**src/rtl/route_pkg.sv**
```systemverilog
// Shared constants for the route_sched crossbar: select codes,
// FSM state encoding and port counts.
package route_pkg;

  localparam int N_IN  = 6;
  localparam int N_OUT = 7;

  localparam logic [3:0] SEL_LOW       = 4'd0;
  localparam logic [3:0] SEL_HIGH      = 4'd1;
  localparam logic [3:0] SEL_CLK       = 4'd2;
  localparam logic [3:0] SEL_PASS_BASE = 4'd3;
  localparam logic [3:0] SEL_SWAP_BASE = 4'd9;
  localparam logic [3:0] SEL_RSVD      = 4'd15;

  localparam logic [1:0] IDLE  = 2'd0;
  localparam logic [1:0] BLANK = 2'd1;
  localparam logic [1:0] APPLY = 2'd2;

endpackage

```
**src/rtl/route_lane.sv**
```systemverilog
// One crossbar lane: decodes a 4-bit select into an (o0, o180) pair
// from the rising and falling input sample vectors.
module route_lane
  import route_pkg::*;
(
  input  logic [3:0]    sel,
  input  logic [N_IN:1] in0,
  input  logic [N_IN:1] in180,
  output logic          o0,
  output logic          o180
);

  logic [3:0] d;

  always_comb begin
    o0   = 1'b0;
    o180 = 1'b0;
    d    = '0;
    unique case (1'b1)
      (sel == SEL_HIGH): begin
        o0   = 1'b1;
        o180 = 1'b1;
      end
      (sel == SEL_CLK): begin
        o180 = 1'b1;
      end
      (sel >= SEL_PASS_BASE && sel < SEL_SWAP_BASE): begin
        d    = sel - (SEL_PASS_BASE - 4'd1);
        o0   = in0[d[2:0]];
        o180 = in180[d[2:0]];
      end
      (sel >= SEL_SWAP_BASE && sel < SEL_RSVD): begin
        d    = sel - (SEL_SWAP_BASE - 4'd1);
        o0   = in180[d[2:0]];
        o180 = in0[d[2:0]];
      end
      default: begin
        o0   = 1'b0;
        o180 = 1'b0;
      end
    endcase
  end

endmodule

```
**src/rtl/route_sched.sv**
```systemverilog
// Runtime-configurable 6-in/7-out DDR sample crossbar with a shadow
// select table applied atomically after an output blanking interval.
module route_sched
  import route_pkg::*;
#(
  parameter int BLANK_CYCLES = 4,
  parameter int CNT_W        = 8
) (
  input  logic           clk,
  input  logic           rst,
  input  logic [N_IN:1]  in_diff_0,
  input  logic [N_IN:1]  in_diff_180,
  input  logic           cfg_valid,
  output logic           cfg_ready,
  input  logic [2:0]     cfg_out,
  input  logic [3:0]     cfg_sel,
  input  logic           cfg_commit,
  output logic           busy,
  output logic           cfg_err,
  output logic [N_OUT:1] out_diff_0,
  output logic [N_OUT:1] out_diff_180
);

  localparam logic [CNT_W-1:0] LAST = CNT_W'(BLANK_CYCLES - 1);

  logic [1:0]       state;
  logic [CNT_W-1:0] cnt;
  logic [3:0]       shadow [1:N_OUT];
  logic [3:0]       active [1:N_OUT];
  logic [N_OUT:1]   lane0;
  logic [N_OUT:1]   lane180;
  logic             acc;
  logic             bad;

  assign cfg_ready = (state == IDLE);
  assign busy      = ~cfg_ready;
  assign acc       = cfg_valid & cfg_ready;
  assign bad       = (cfg_out == 3'd0) || (cfg_sel == SEL_RSVD);

  for (genvar i = 1; i <= N_OUT; i++) begin : g_lane
    route_lane u_lane (
      .sel   (active[i]),
      .in0   (in_diff_0),
      .in180 (in_diff_180),
      .o0    (lane0[i]),
      .o180  (lane180[i])
    );
  end

  always_ff @(posedge clk or posedge rst) begin
    if (rst) begin
      state <= IDLE;
      cnt   <= '0;
    end else begin
      unique case (state)
        IDLE: begin
          if (cfg_commit) begin
            state <= BLANK;
            cnt   <= '0;
          end
        end
        BLANK: begin
          if (cnt == LAST) begin
            state <= APPLY;
            cnt   <= '0;
          end else begin
            cnt <= cnt + 1'b1;
          end
        end
        APPLY: state <= IDLE;
        default: state <= IDLE;
      endcase
    end
  end

  // A write in the commit cycle lands in shadow before APPLY copies it
  always_ff @(posedge clk or posedge rst) begin
    if (rst) begin
      cfg_err <= 1'b0;
      for (int i = 1; i <= N_OUT; i++) begin
        shadow[i] <= SEL_LOW;
        active[i] <= SEL_LOW;
      end
    end else begin
      if (acc) begin
        if (bad) cfg_err <= 1'b1;
        else     shadow[cfg_out] <= cfg_sel;
      end
      if (state == APPLY) begin
        for (int i = 1; i <= N_OUT; i++) active[i] <= shadow[i];
      end
    end
  end

  always_ff @(posedge clk or posedge rst) begin
    if (rst) begin
      out_diff_0   <= '0;
      out_diff_180 <= '0;
    end else if (state == IDLE) begin
      out_diff_0   <= lane0;
      out_diff_180 <= lane180;
    end else begin
      out_diff_0   <= '0;
      out_diff_180 <= '0;
    end
  end

endmodule

```
**config.mk**
```make
export PLATFORM = ihp-sg13g2
export DESIGN_NAME = route_sched
export DESIGN_NICKNAME = d
export VERILOG_FILES = /design/src/rtl/route_pkg.sv /design/src/rtl/route_lane.sv /design/src/rtl/route_sched.sv
export SDC_FILE = /design/constraint.sdc
export NUM_CORES = 1
export LEC_CHECK = 0
export BUFFER_PORTS_ARGS = -buffer_cell sg13g2_buf_2
export CAP_MARGIN = 15
export CELL_PAD_IN_SITES_DETAIL_PLACEMENT = 0
export CELL_PAD_IN_SITES_GLOBAL_PLACEMENT = 1
export CORE_MARGIN = 20
export CORE_UTILIZATION = 33
export DETAILED_ROUTE_END_ITERATION = 10
export GPL_ROUTABILITY_DRIVEN = 0
export PLACE_DENSITY = 0.64
export SLEW_MARGIN = 25
export SYNTH_ARGS = -nofsm -noshare
export SYNTH_HDL_FRONTEND = slang
export SYNTH_SLANG_ARGS = --single-unit
```
**constraint.sdc**
```tcl
create_clock -name clk -period 4.23 [get_ports clk]
set_input_delay 0.423 -clock clk [delete_from_list [all_inputs] [get_ports clk]]
set_output_delay 0.423 -clock clk [all_outputs]
set_load 0.01 [all_outputs]
```
==> results of run 1 <==
-- through the flow --
stage / util / hold slack [ns] / setup WS, ns
global placement: 0.345 / 0.278 / 2.74
detailed placement: 0.345 / 0.279 / 2.73
finish: 0.374 / 0.283 / 2.44
CTS: 0.374 / 0.287 / 2.41
global route: 0.374 / 0.293 / 2.30
floorplan: - / 0.289 / 2.19
-- kinds of logic after synthesis --
family                 Yosys count  share of synthesized area
multiplexers                    95                      0.193
buffers and inverters           98                     0.0905
AO/OA/AOI/OAI                  117                      0.128
flip-flops                      81                      0.412
AND/OR/NAND/NOR                186                      0.177
-- layout make-up --
type	instances	area, sq um
Fill cell	1795	17700
Clock buffer	17	749
Timing Repair Buffer	101	804
Multi-Input combinational cell	398	4800
Inverter	31	200
Clock inverter	15	81.6
Sequential cell	81	3970
-- synth_stat cells (2+ instances only) --
cell,count,area (sq um)
mux2_1,88,1600
dfrbpq_1,81,3970
buf_1,45,327
o21ai_1,39,354
nand3_1,33,299
a21oi_1,29,263
inv_1,28,152
nand2_1,28,203
nor2_1,28,203
a22oi_1,24,260
nor2b_1,24,218
a221oi_1,19,276
nand2b_1,14,127
buf_2,13,118
and2_1,12,109
nor3_1,11,99.8
nand4_1,9,98.0
mux4_1,7,267
a21o_1,6,76.2
nor3_2,6,98.0
or3_1,6,76.2
nor4_1,5,54.4
buf_8,4,94.3
nand3b_1,4,50.8
buf_4,3,43.5
buf_16,2,90.7
inv_8,2,36.3
or2_1,2,18.1
-- routing by layer --
| metal | wire, microns | up-vias | share of wire | GRT usage |
|---|---|---|---|---|
| Metal2 | 9030 | 1916 | 0.49 | 0.131 |
| Metal3 | 9030 | 107 | 0.49 | 0.0995 |
| Metal5 | 0 | - | 0 | 0 |
| Metal1 | - | 2235 | - | - |
| Metal4 | 536 | 0 | 0.029 | 0.00159 |
-- final timing paths --
| check | from | slack (ns) | endpoint | depth (start not counted) |
|---|---|---|---|---|
| hold reg to reg | cfg_err | 0.28 | cfg_err | 1 |
| setup / recovery | state[0] | 2.44 | cfg_ready | 7 |
| hold / removal | cfg_err | 0.28 | cfg_err | 1 |
| min in group asynchronous | rst | 0.42 | shadow[1] | 2 |
| max in group asynchronous | rst | 3.07 | out_diff_180[5] | 5 |
| setup reg to reg | state[0] | 2.76 | active[24] | 6 |
-- sequential cells by signal, summed over array words and instances (netlist names) --
signal and count:
active 28, cfg_err 1, out_diff_0 7, shadow 28, out_diff_180 7, state 2, cnt 8
-- worst reg2reg max path, delay by kind of cell (launching register included) --
| family | cells | stage delay (ns) |
|---|---|---|
| buffers and inverters | 4 | 0.74 |
| DFF | 1 | 0.24 |
| muxes | 1 | 0.20 |
| and+or+nand+nor | 1 | 0.16 |
-- report_power, final --
part / internal (W) / switching (W)
clock: 0.000576 / 0.000259
combinational: 0.000480 / 0.000481
sequential: 0.00144 / 0.000168
total: 0.00250 / 0.000908
==> reports/metrics.csv, run 1 <==
stage,metric,value,unit
run_status,status,finished with violations,
run_status,failing checks,fanout limit,
setup_path,Critical Path Start Type,register,
global_routing,first-pass GRT wire length,29300,microns
drt,Via Count,4258,
drt,# DRC,0,
clock_tree,Setup Buffers After CTS,0,
layout,area grow syn2layout,9.97,%
clock_tree,root buffer cell,buf_8,
placement,placed cells,611,
setup_path,CP Class,reg -> out,
floorplan,tapcell count,0,
global_routing,initial antenna violation count,0,
floorplan,Die Height,211,microns
layout,Antenna diodes,0,
floorplan,Starting Density,0.340,
setup_path,CP arrival,1.36,ns
layout,most frequent cells in the layout,"mux2_1 (88), dfrbpq_1 (81), buf_1 (62)",
min_path,Worst Hold Class,reg -> reg,
layout,share of cells above drive strength 1,0.103,
clock_tree,post-CTS sizing,0,
job,Max Cap Violations,0,
timing,Final min period,1.79,ns
timing,Slew Limit Fails,0,
setup_path,crit-path most repeated cell,buf_1,
timing,RSZ-0062 raised after global routing,false,
drt,Antenna Violating Nets Remaining,0,
setup_path,Worst Path Buf+Inv,6,
timing,post-route setup TNS,0,ns
clock_tree,clk buf depth,2,
drt,1st-pass router iterations,4,
timing,Max-slew headroom,0.896,
yosys,top_reg_cell synth,dfrbpq_1,
placement,number of I/O port buffers,39,
setup_path,CP peak stage delay,0.22,ns
timing,Max Fclk,0.559,GHz
clock_tree,H-tree lvl count,4,
layout,"commonest non-fill, non-tap cell in the layout",mux2_1,
yosys,Netlist cell types,33,
placement,HPWL after detailed placement,14400,microns
yosys,mean area per synthesized cell,16.7,sq um
drt,Starting DRT DRC Count,276,
timing,Worst-Margin Slew,0.261,ns
global_routing,GRT Residual Overflow,0,
yosys,register area share after synthesis,0.412,
pwr,Final Power,0.00341,W
timing,Worst Skew,0.00911,ns
floorplan,total core area,28300,sq um
drt,Final Routed Wirelength,18600,microns
placement,Area after DPL,9770,sq um
clock_tree,CTS tree,built,
floorplan,die area,44500,sq um
global_routing,largest net degree at the start of global routing,17,
setup_path,worst-path fanout max,7,
drt,DR WL/cell,28.9,microns
global_routing,GRT Total Usage,0.0572,
clock_tree,CTS Hold Buffers Added,0,
layout,fin cells,643,
timing,count of final setup violators,0,
yosys,cells after synthesis,577,
setup_path,family with the most delay on the worst path,buffers and inverters,
timing,final hold viol count,0,
pwr,Max IR drop VDD,0.00235,V
yosys,syn nets,600,
yosys,#FFs+latches synth,81,
drt,Vias/cell,6.62,
layout,Nets,653,
pwr,P_leak,1170,nW
clock_tree,clock slew seen by the registers of the worst setup and hold paths,0.03,ns
timing,max-fanout violation count,1,
layout,"Design Area, Final",10600,sq um
timing,final worst path period share,0.423,
yosys,Yosys warnings,1,
pwr,Power Dens Cells,321,nW/um^2
clock_tree,CTS buffer count,17,
yosys,Mapped Area,9640,sq um
floorplan,row count,44,
setup_path,cells along the critical path,inv_8 -> nand2_2 -> inv_8 -> buf_1 -> buf_1 -> buf_1 -> buf_2,
floorplan,die width,211,microns
setup_path,Critical Path Sink Type,output port,
global_routing,vias in the first global route,4439,
floorplan,io pins,40,
clock_tree,clock latency on the worst-skew pair,0.30,ns
clock_tree,clock sink total,81,
setup_path,"Slowest-stage cell, CP",dfrbpq_1,
setup_path,CP required,3.81,ns
No activity file was read; power rests on OpenSTA's default activity.
==> inputs of run 2 (changes only) <==
--- a/config.mk
+++ b/config.mk
@@ -5,6 +5,7 @@
 export SDC_FILE = /design/constraint.sdc
 export NUM_CORES = 1
 export LEC_CHECK = 0
+export ABC_AREA = 1
 export BUFFER_PORTS_ARGS = -buffer_cell sg13g2_buf_2
 export CAP_MARGIN = 15
 export CELL_PAD_IN_SITES_DETAIL_PLACEMENT = 0
@@ -13,7 +14,7 @@
 export CORE_UTILIZATION = 33
 export DETAILED_ROUTE_END_ITERATION = 10
 export GPL_ROUTABILITY_DRIVEN = 0
-export PLACE_DENSITY = 0.64
+export PLACE_DENSITY = 0.69
 export SLEW_MARGIN = 25
 export SYNTH_ARGS = -nofsm -noshare
 export SYNTH_HDL_FRONTEND = slang
==> constraint.sdc (replaced) <==
create_clock -name clk -period 1.5 [get_ports clk]
set_input_delay 0.15 -clock clk [delete_from_list [all_inputs] [get_ports clk]]
set_output_delay 0.15 -clock clk [all_outputs]
set_load 0.01 [all_outputs]
==> run 2 against run 1 <==
Against the previous run:
- sequential power increased by 100%
- synthesized area increased by 0.17%
- final cell count increased by 34%
- the flow still finishes with violations (fanout limit)
==> reports/metrics.csv, run 2 <==
stage,metric,value,unit,change
floorplan,die width,211,microns,about the same
clock_tree,clock sink total,81,,unchanged
floorplan,Die Height,211,microns,about the same
layout,fin cells,861,,+34%
layout,register area,3970,sq um,unchanged
drt,DR WL/cell,22.3,microns,-23%
clock_tree,clock slew seen by the registers of the worst setup and hold paths,0.03,ns,about the same
global_routing,GRT Total Usage,0.0588,,+0.00156
drt,# DRC,0,,unchanged
layout,area grow syn2layout,10.5,%,
floorplan,io pins,40,,unchanged
yosys,main area contributors after synthesis,"dfrbpq_1 (41%), nand2_1 (21%), nor2_1 (9.5%)",,
timing,Max-slew headroom,0.849,,-0.0468
global_routing,GRT Residual Overflow,0,,unchanged
pwr,P_leak,1140,nW,-2.3%
timing,Worst-Margin Slew,0.378,ns,+0.117 ns
layout,area occupied by multi-input gates,4770,sq um,-0.57%
timing,max-fanout violation count,1,,unchanged
placement,HPWL after detailed placement,14700,microns,+2.0%
floorplan,Starting Density,0.340,,-0.000381
placement,Area after DPL,9820,sq um,+0.50%
placement,number of I/O port buffers,39,,unchanged
layout,share of cells above drive strength 1,0.102,,-0.000437
timing,post-route setup TNS,0,ns,unchanged
yosys,top_reg_cell synth,dfrbpq_1,,
layout,"commonest non-fill, non-tap cell in the layout",nand2_1,,
drt,Via Count,4777,,+12%
layout,"Design Area, Final",10700,sq um,+0.62%
pwr,Max IR drop VDD,0.0148,V,+530%
timing,Worst Slack Setup Final,0.154,ns,-2.29 ns
yosys,leading area contributor after synthesis,dfrbpq_1,,
floorplan,row count,44,,unchanged
clock_tree,CTS tree,built,,
yosys,register area share after synthesis,0.411,,-0.000735
global_routing,vias in the first global route,4856,,+9.4%
timing,Final min period,1.35,ns,
setup_path,CP required,1.35,ns,-2.46 ns
setup_path,CP Class,reg -> out,,
drt,Starting DRT DRC Count,168,,-39%
clock_tree,clk buf depth,2,,unchanged
setup_path,FF-to-FF Start,state[1],,
yosys,Synth top area share,0.411,,-0.000735
floorplan,die area,44600,sq um,+0.14%
clock_tree,post-CTS sizing,0,,unchanged
pwr,clock share of power,0.383,,+0.137
pwr,Comb power frac,0.091,,-0.191
yosys,most frequent cell after synthesis,nand2_1,,
layout,Nets,871,,+33%
timing,RSZ-0062 raised after global routing,false,,
timing,Slew Limit Fails,0,,unchanged
clock_tree,H-tree lvl count,4,,unchanged
pwr,Int Pwr,0.00503,W,+100%
floorplan,total core area,28400,sq um,+0.28%
min_path,Worst Hold Class,in -> async,,
pwr,Seq pwr share,0.527,,+0.055
global_routing,first-pass GRT wire length,29900,microns,+1.9%
yosys,Yosys warnings,1,,unchanged
layout,fillers,1930,,+7.5%
yosys,Synth top cells by count,"nand2_1 (273), nor2_1 (126), dfrbpq_1 (81)",,
yosys,mean area per synthesized cell,12.3,sq um,-26%
layout,Antenna diodes,0,,unchanged
global_routing,initial antenna violation count,0,,unchanged
clock_tree,CTS buffer count,17,,unchanged
yosys,#FFs+latches synth,81,,unchanged
run_status,failing checks,fanout limit,,
yosys,Netlist cell types,27,,-18%
timing,final worst path period share,0.897,,
pwr,Power Dens Cells,581,nW/um^2,+81%
setup_path,Critical Path Start Type,register,,
timing,Worst Skew,0.00571,ns,-0.00340 ns
setup_path,CP arrival,1.20,ns,-0.16 ns
setup_path,crit path launch,state[1],,
floorplan,tapcell count,0,,unchanged
clock_tree,root buffer cell,buf_8,,
global_routing,largest net degree at the start of global routing,17,,unchanged
yosys,cells after synthesis,785,,+36%
setup_path,worst-path fanout max,8,,+1
placement,placed cells,828,,+36%
pwr,Net Switching,0.00117,W,+29%
timing,final hold viol count,0,,unchanged
run_status,status,finished with violations,,
pwr,Net Sw Frac,0.189,,-0.0782
layout,most frequent cells in the layout,"nand2_1 (273), nor2_1 (126), dfrbpq_1 (81)",,
setup_path,Critical Path Sink Type,output port,,
layout,biggest regs,"active x28, shadow x28, cnt x8",,
yosys,Mapped Area,9660,sq um,+0.17%
timing,Max Fclk,0.743,GHz,
placement,pre-CTS WS,0.313,ns,-2.41 ns
job,Max Cap Violations,0,,unchanged
yosys,syn nets,808,,+35%
timing,final hold slack,0.102,ns,-0.181 ns
timing,count of final setup violators,0,,unchanged
drt,Vias/cell,5.55,,-16%
clock_tree,clock latency on the worst-skew pair,0.30,ns,about the same
drt,1st-pass router iterations,4,,unchanged
drt,Final Routed Wirelength,19200,microns,+3.2%
drt,Antenna Violating Nets Remaining,0,,unchanged
## run 2: per-layer routing
layer / global-route usage / wire length [microns] / vias up
Metal4: 0.000496 / 418 / 0
Metal2: 0.132 / 9360 / 2074
Metal3: 0.105 / 9420 / 47
Metal5: 0 / 0 / -
Metal1: - / - / 2656
## run 2: cells by family after synthesis
logic type	share of synthesized area
buffers and inverters	0.0949
AOI/OAI and AO/OA	0.0998
and+or+nand+nor	0.395
DFF	0.411
## run 2: area by class of cell
cell class	count	share of cell area
Sequential cell	81	0.372
Timing Repair Buffer	81	0.0634
Multi-Input combinational cell	598	0.447
Clock buffer	17	0.0702
Clock inverter	15	0.00765
Inverter	69	0.0393
## run 2: stage by stage
stage / utilization / total power, W
floorplan: - / 0.00369
global placement: 0.346 / 0.00386
detailed placement: 0.346 / 0.00386
CTS: 0.375 / 0.00626
global route: 0.375 / 0.00643
finish: 0.375 / 0.00620
## run 2: worst max-delay path, stage by stage (launching register included)
cell	delay, ns
dfrbpq_1	0.20
inv_2	0.05
nand2_2	0.08
inv_1	0.17
buf_1	0.24
buf_2	0.14
## run 2: repair_timing
item | 4_1_cts | 5_1_grt
setup buffers | 0 | 0
hold buffers | 1 | 0
endpoints found under the hold margin | 1 | 0
## run 2: path summary, 6_finish.rpt
kind | endpoint | slack [ns] | cells after the start
setup reg to reg | shadow[18] | 0.32 | 5
hold reg to reg | cfg_err | 0.28 | 1
min in group clk | shadow[9] | 0.12 | 3
hold / removal | shadow[3] | 0.10 | 2
max in group asynchronous | active[4] | 0.92 | 4
setup / recovery | cfg_ready | 0.15 | 5
## run 2: power by group through the flow
stage | sequential, W | clock (W) | combinational (W)
5_1_grt | 0.00328 | 0.00251 | 0.000643
2_1_floorplan | 0.00326 | 0 | 0.000420
6_report | 0.00326 | 0.00237 | 0.000562
3_5_place_dp | 0.00329 | 0 | 0.000570
3_3_place_gp | 0.00329 | 0 | 0.000564
4_1_cts | 0.00326 | 0.00242 | 0.000573
==> inputs of run 3 (changes only) <==
--- a/config.mk
+++ b/config.mk
@@ -8,13 +8,11 @@
 export ABC_AREA = 1
 export BUFFER_PORTS_ARGS = -buffer_cell sg13g2_buf_2
 export CAP_MARGIN = 15
-export CELL_PAD_IN_SITES_DETAIL_PLACEMENT = 0
-export CELL_PAD_IN_SITES_GLOBAL_PLACEMENT = 1
-export CORE_MARGIN = 20
+export CORE_MARGIN = 25
 export CORE_UTILIZATION = 33
 export DETAILED_ROUTE_END_ITERATION = 10
 export GPL_ROUTABILITY_DRIVEN = 0
-export PLACE_DENSITY = 0.69
+export PLACE_DENSITY = 0.57
 export SLEW_MARGIN = 25
 export SYNTH_ARGS = -nofsm -noshare
 export SYNTH_HDL_FRONTEND = slang
==> run 3 against run 2 <==
Against the previous run:
- the run still ends with fanout limit unresolved
- sequential power about the same
- largest cell class unchanged
- total power about the same
- first-iteration DRC count decreased by 7.7%
- combinational power decreased by 1%
- final cell count increased by 0.12%
- die area increased by 9.7%
- via count increased by 0.40%
- routed wire length decreased by 1.5%
- largest power group unchanged
==> reports/metrics.csv, run 3 (synthesis results as in run 2) <==
stage,metric,value,unit,change
timing,Slew Limit Fails,0,,unchanged
floorplan,die area,48900,sq um,+9.7%
layout,Antenna diodes,0,,unchanged
drt,# DRC,0,,unchanged
layout,final core utilization,0.377,,+0.00119
floorplan,total core area,28300,sq um,-0.28%
placement,number of I/O port buffers,39,,unchanged
floorplan,row count,44,,unchanged
pwr,P_leak,1140,nW,+0.31%
clock_tree,H-tree lvl count,4,,unchanged
drt,Antenna Violating Nets Remaining,0,,unchanged
layout,share of cells above drive strength 1,0.0998,,-0.00244
timing,Final min period,1.29,ns,-0.0519 ns
layout,"commonest non-fill, non-tap cell in the layout",nand2_1,,
global_routing,initial antenna violation count,0,,unchanged
clock_tree,post-CTS sizing,0,,unchanged
timing,Max-slew headroom,0.845,,-0.00444
clock_tree,clock latency on the worst-skew pair,0.30,ns,about the same
floorplan,die width,221,microns,+4.7%
timing,Max Fclk,0.773,GHz,+4.0%
drt,Via Count,4796,,+0.40%
floorplan,Starting Density,0.341,,+0.000957
drt,1st-pass router iterations,4,,unchanged
global_routing,first-pass GRT wire length,30000,microns,+0.26%
global_routing,GRT Residual Overflow,0,,unchanged
setup_path,CP required,1.35,ns,about the same
global_routing,largest net degree at the start of global routing,17,,unchanged
clock_tree,clk buf depth,2,,unchanged
floorplan,io pins,40,,unchanged
layout,biggest regs,"active x28, shadow x28, cnt x8",,
timing,post-route setup TNS,0,ns,unchanged
setup_path,Critical Path Start Type,register,,
timing,final hold slack,0.100,ns,-0.00149 ns
floorplan,tapcell count,0,,unchanged
clock_tree,clock sink total,81,,unchanged
pwr,Max IR drop VDD,0.0528,V,+260%
job,Max Cap Violations,0,,unchanged
timing,Worst Skew,0.00863,ns,+0.00292 ns
placement,HPWL after detailed placement,14500,microns,-0.85%
drt,DR WL/cell,21.9,microns,-1.6%
run_status,status,finished with violations,,
layout,area grow syn2layout,10.5,%,about the same
pwr,Power Dens Cells,580,nW/um^2,about the same
clock_tree,clock slew seen by the registers of the worst setup and hold paths,0.03,ns,about the same
setup_path,Worst Path Buf+Inv,4,,unchanged
setup_path,CP arrival,1.14,ns,-0.06 ns
clock_tree,CTS buffer count,17,,unchanged
timing,final worst path period share,0.863,,-0.0346
timing,max-fanout violation count,1,,unchanged
setup_path,family with the most delay on the worst path,buffers and inverters,,
layout,most frequent cells in the layout,"nand2_1 (273), nor2_1 (126), dfrbpq_1 (81)",,
setup_path,CP Class,reg -> out,,
setup_path,CP peak stage delay,0.21,ns,-0.03 ns
timing,final hold viol count,0,,unchanged
drt,Vias/cell,5.56,,+0.28%
global_routing,vias in the first global route,4888,,+0.66%
setup_path,cells along the critical path,inv_2 -> nand2_2 -> inv_1 -> buf_1 -> buf_2,,
setup_path,worst-path fanout max,8,,unchanged
clock_tree,root buffer cell,buf_8,,
min_path,Worst Hold Class,in -> reg,,
drt,Starting DRT DRC Count,155,,-7.7%
clock_tree,Setup Buffers After CTS,0,,unchanged
setup_path,Critical Path Sink Type,output port,,
timing,Worst-Margin Slew,0.389,ns,+0.0111 ns
timing,RSZ-0062 raised after global routing,false,,
global_routing,GRT Total Usage,0.0534,,-0.00544
clock_tree,CTS tree,built,,
layout,Nets,872,,+0.11%
drt,Final Routed Wirelength,18900,microns,-1.5%
timing,count of final setup violators,0,,unchanged
setup_path,"Slowest-stage cell, CP",dfrbpq_1,,
floorplan,Die Height,221,microns,+4.7%
run_status,failing checks,fanout limit,,
## run 3: area by class of cell
class                           count  area (sq um)
Clock inverter                     15          81.6
Inverter                           69           419
Multi-Input combinational cell    598          4770
Clock buffer                       17           749
Timing Repair Buffer               82           680
Fill cell                        1878         17700
Sequential cell                    81          3970
## run 3: layer usage
| metal | routed length (microns) | GRT usage | vias up | share of wire |
|---|---|---|---|---|
| Metal5 | 44 | 0 | - | 0.0023 |
| Metal4 | 460 | 0 | 3 | 0.024 |
| Metal3 | 9450 | 0.0969 | 62 | 0.50 |
| Metal2 | 8960 | 0.118 | 2070 | 0.47 |
| Metal1 | - | - | 2661 | - |
## run 3: power breakdown
| group | switching, W | internal (W) | total, W |
|---|---|---|---|
| Clock | 0.000746 | 0.00162 | 0.00237 |
| Combinational | 0.000328 | 0.000228 | 0.000555 |
| Sequential | 0.0000934 | 0.00317 | 0.00327 |
| Total | 0.00117 | 0.00503 | 0.00619 |
## run 3: timing repair
| item | in CTS | in global routing |
|---|---|---|
| hold buffers | 1 | 0 |
| setup endpoints to repair | 0 | 0 |
| endpoints found under the hold margin | 1 | 0 |
## run 3: metrics by stage
step                      worst slack, ns  instance area [sq um]  power, W  cells
after CTS                           0.121                  10700   0.00627    862
after floorplan                     0.437                   9660   0.00369    785
after detailed placement            0.289                   9820   0.00386    829
final                               0.206                  10700   0.00619    862
after global routing               0.0434                  10700   0.00644    862
after global placement              0.326                   9820   0.00385    829
## run 3: path summary, 6_finish.rpt
| path | slack (ns) | start | endpoint | cells after the start |
|---|---|---|---|---|
| worst max register to register | 0.30 | state[1] | shadow[5] | 5 |
| max in group asynchronous | 0.93 | rst | out_diff_0[6] | 4 |
| worst max-delay path | 0.21 | state[1] | cfg_ready | 5 |
| worst min register to register | 0.29 | shadow[12] | shadow[12] | 2 |
| min in group asynchronous | 0.12 | rst | cfg_err | 2 |
| worst min-delay path | 0.10 | cfg_sel[1] | shadow[21] | 3 |
## run 3: worst reg2reg max path, stage by stage (launching register included)
cell and delay (ns):
dfrbpq_1 0.21, inv_2 0.05, nand2_2 0.09, nor2b_2 0.15, nand4_1 0.39, o21ai_1 0.17
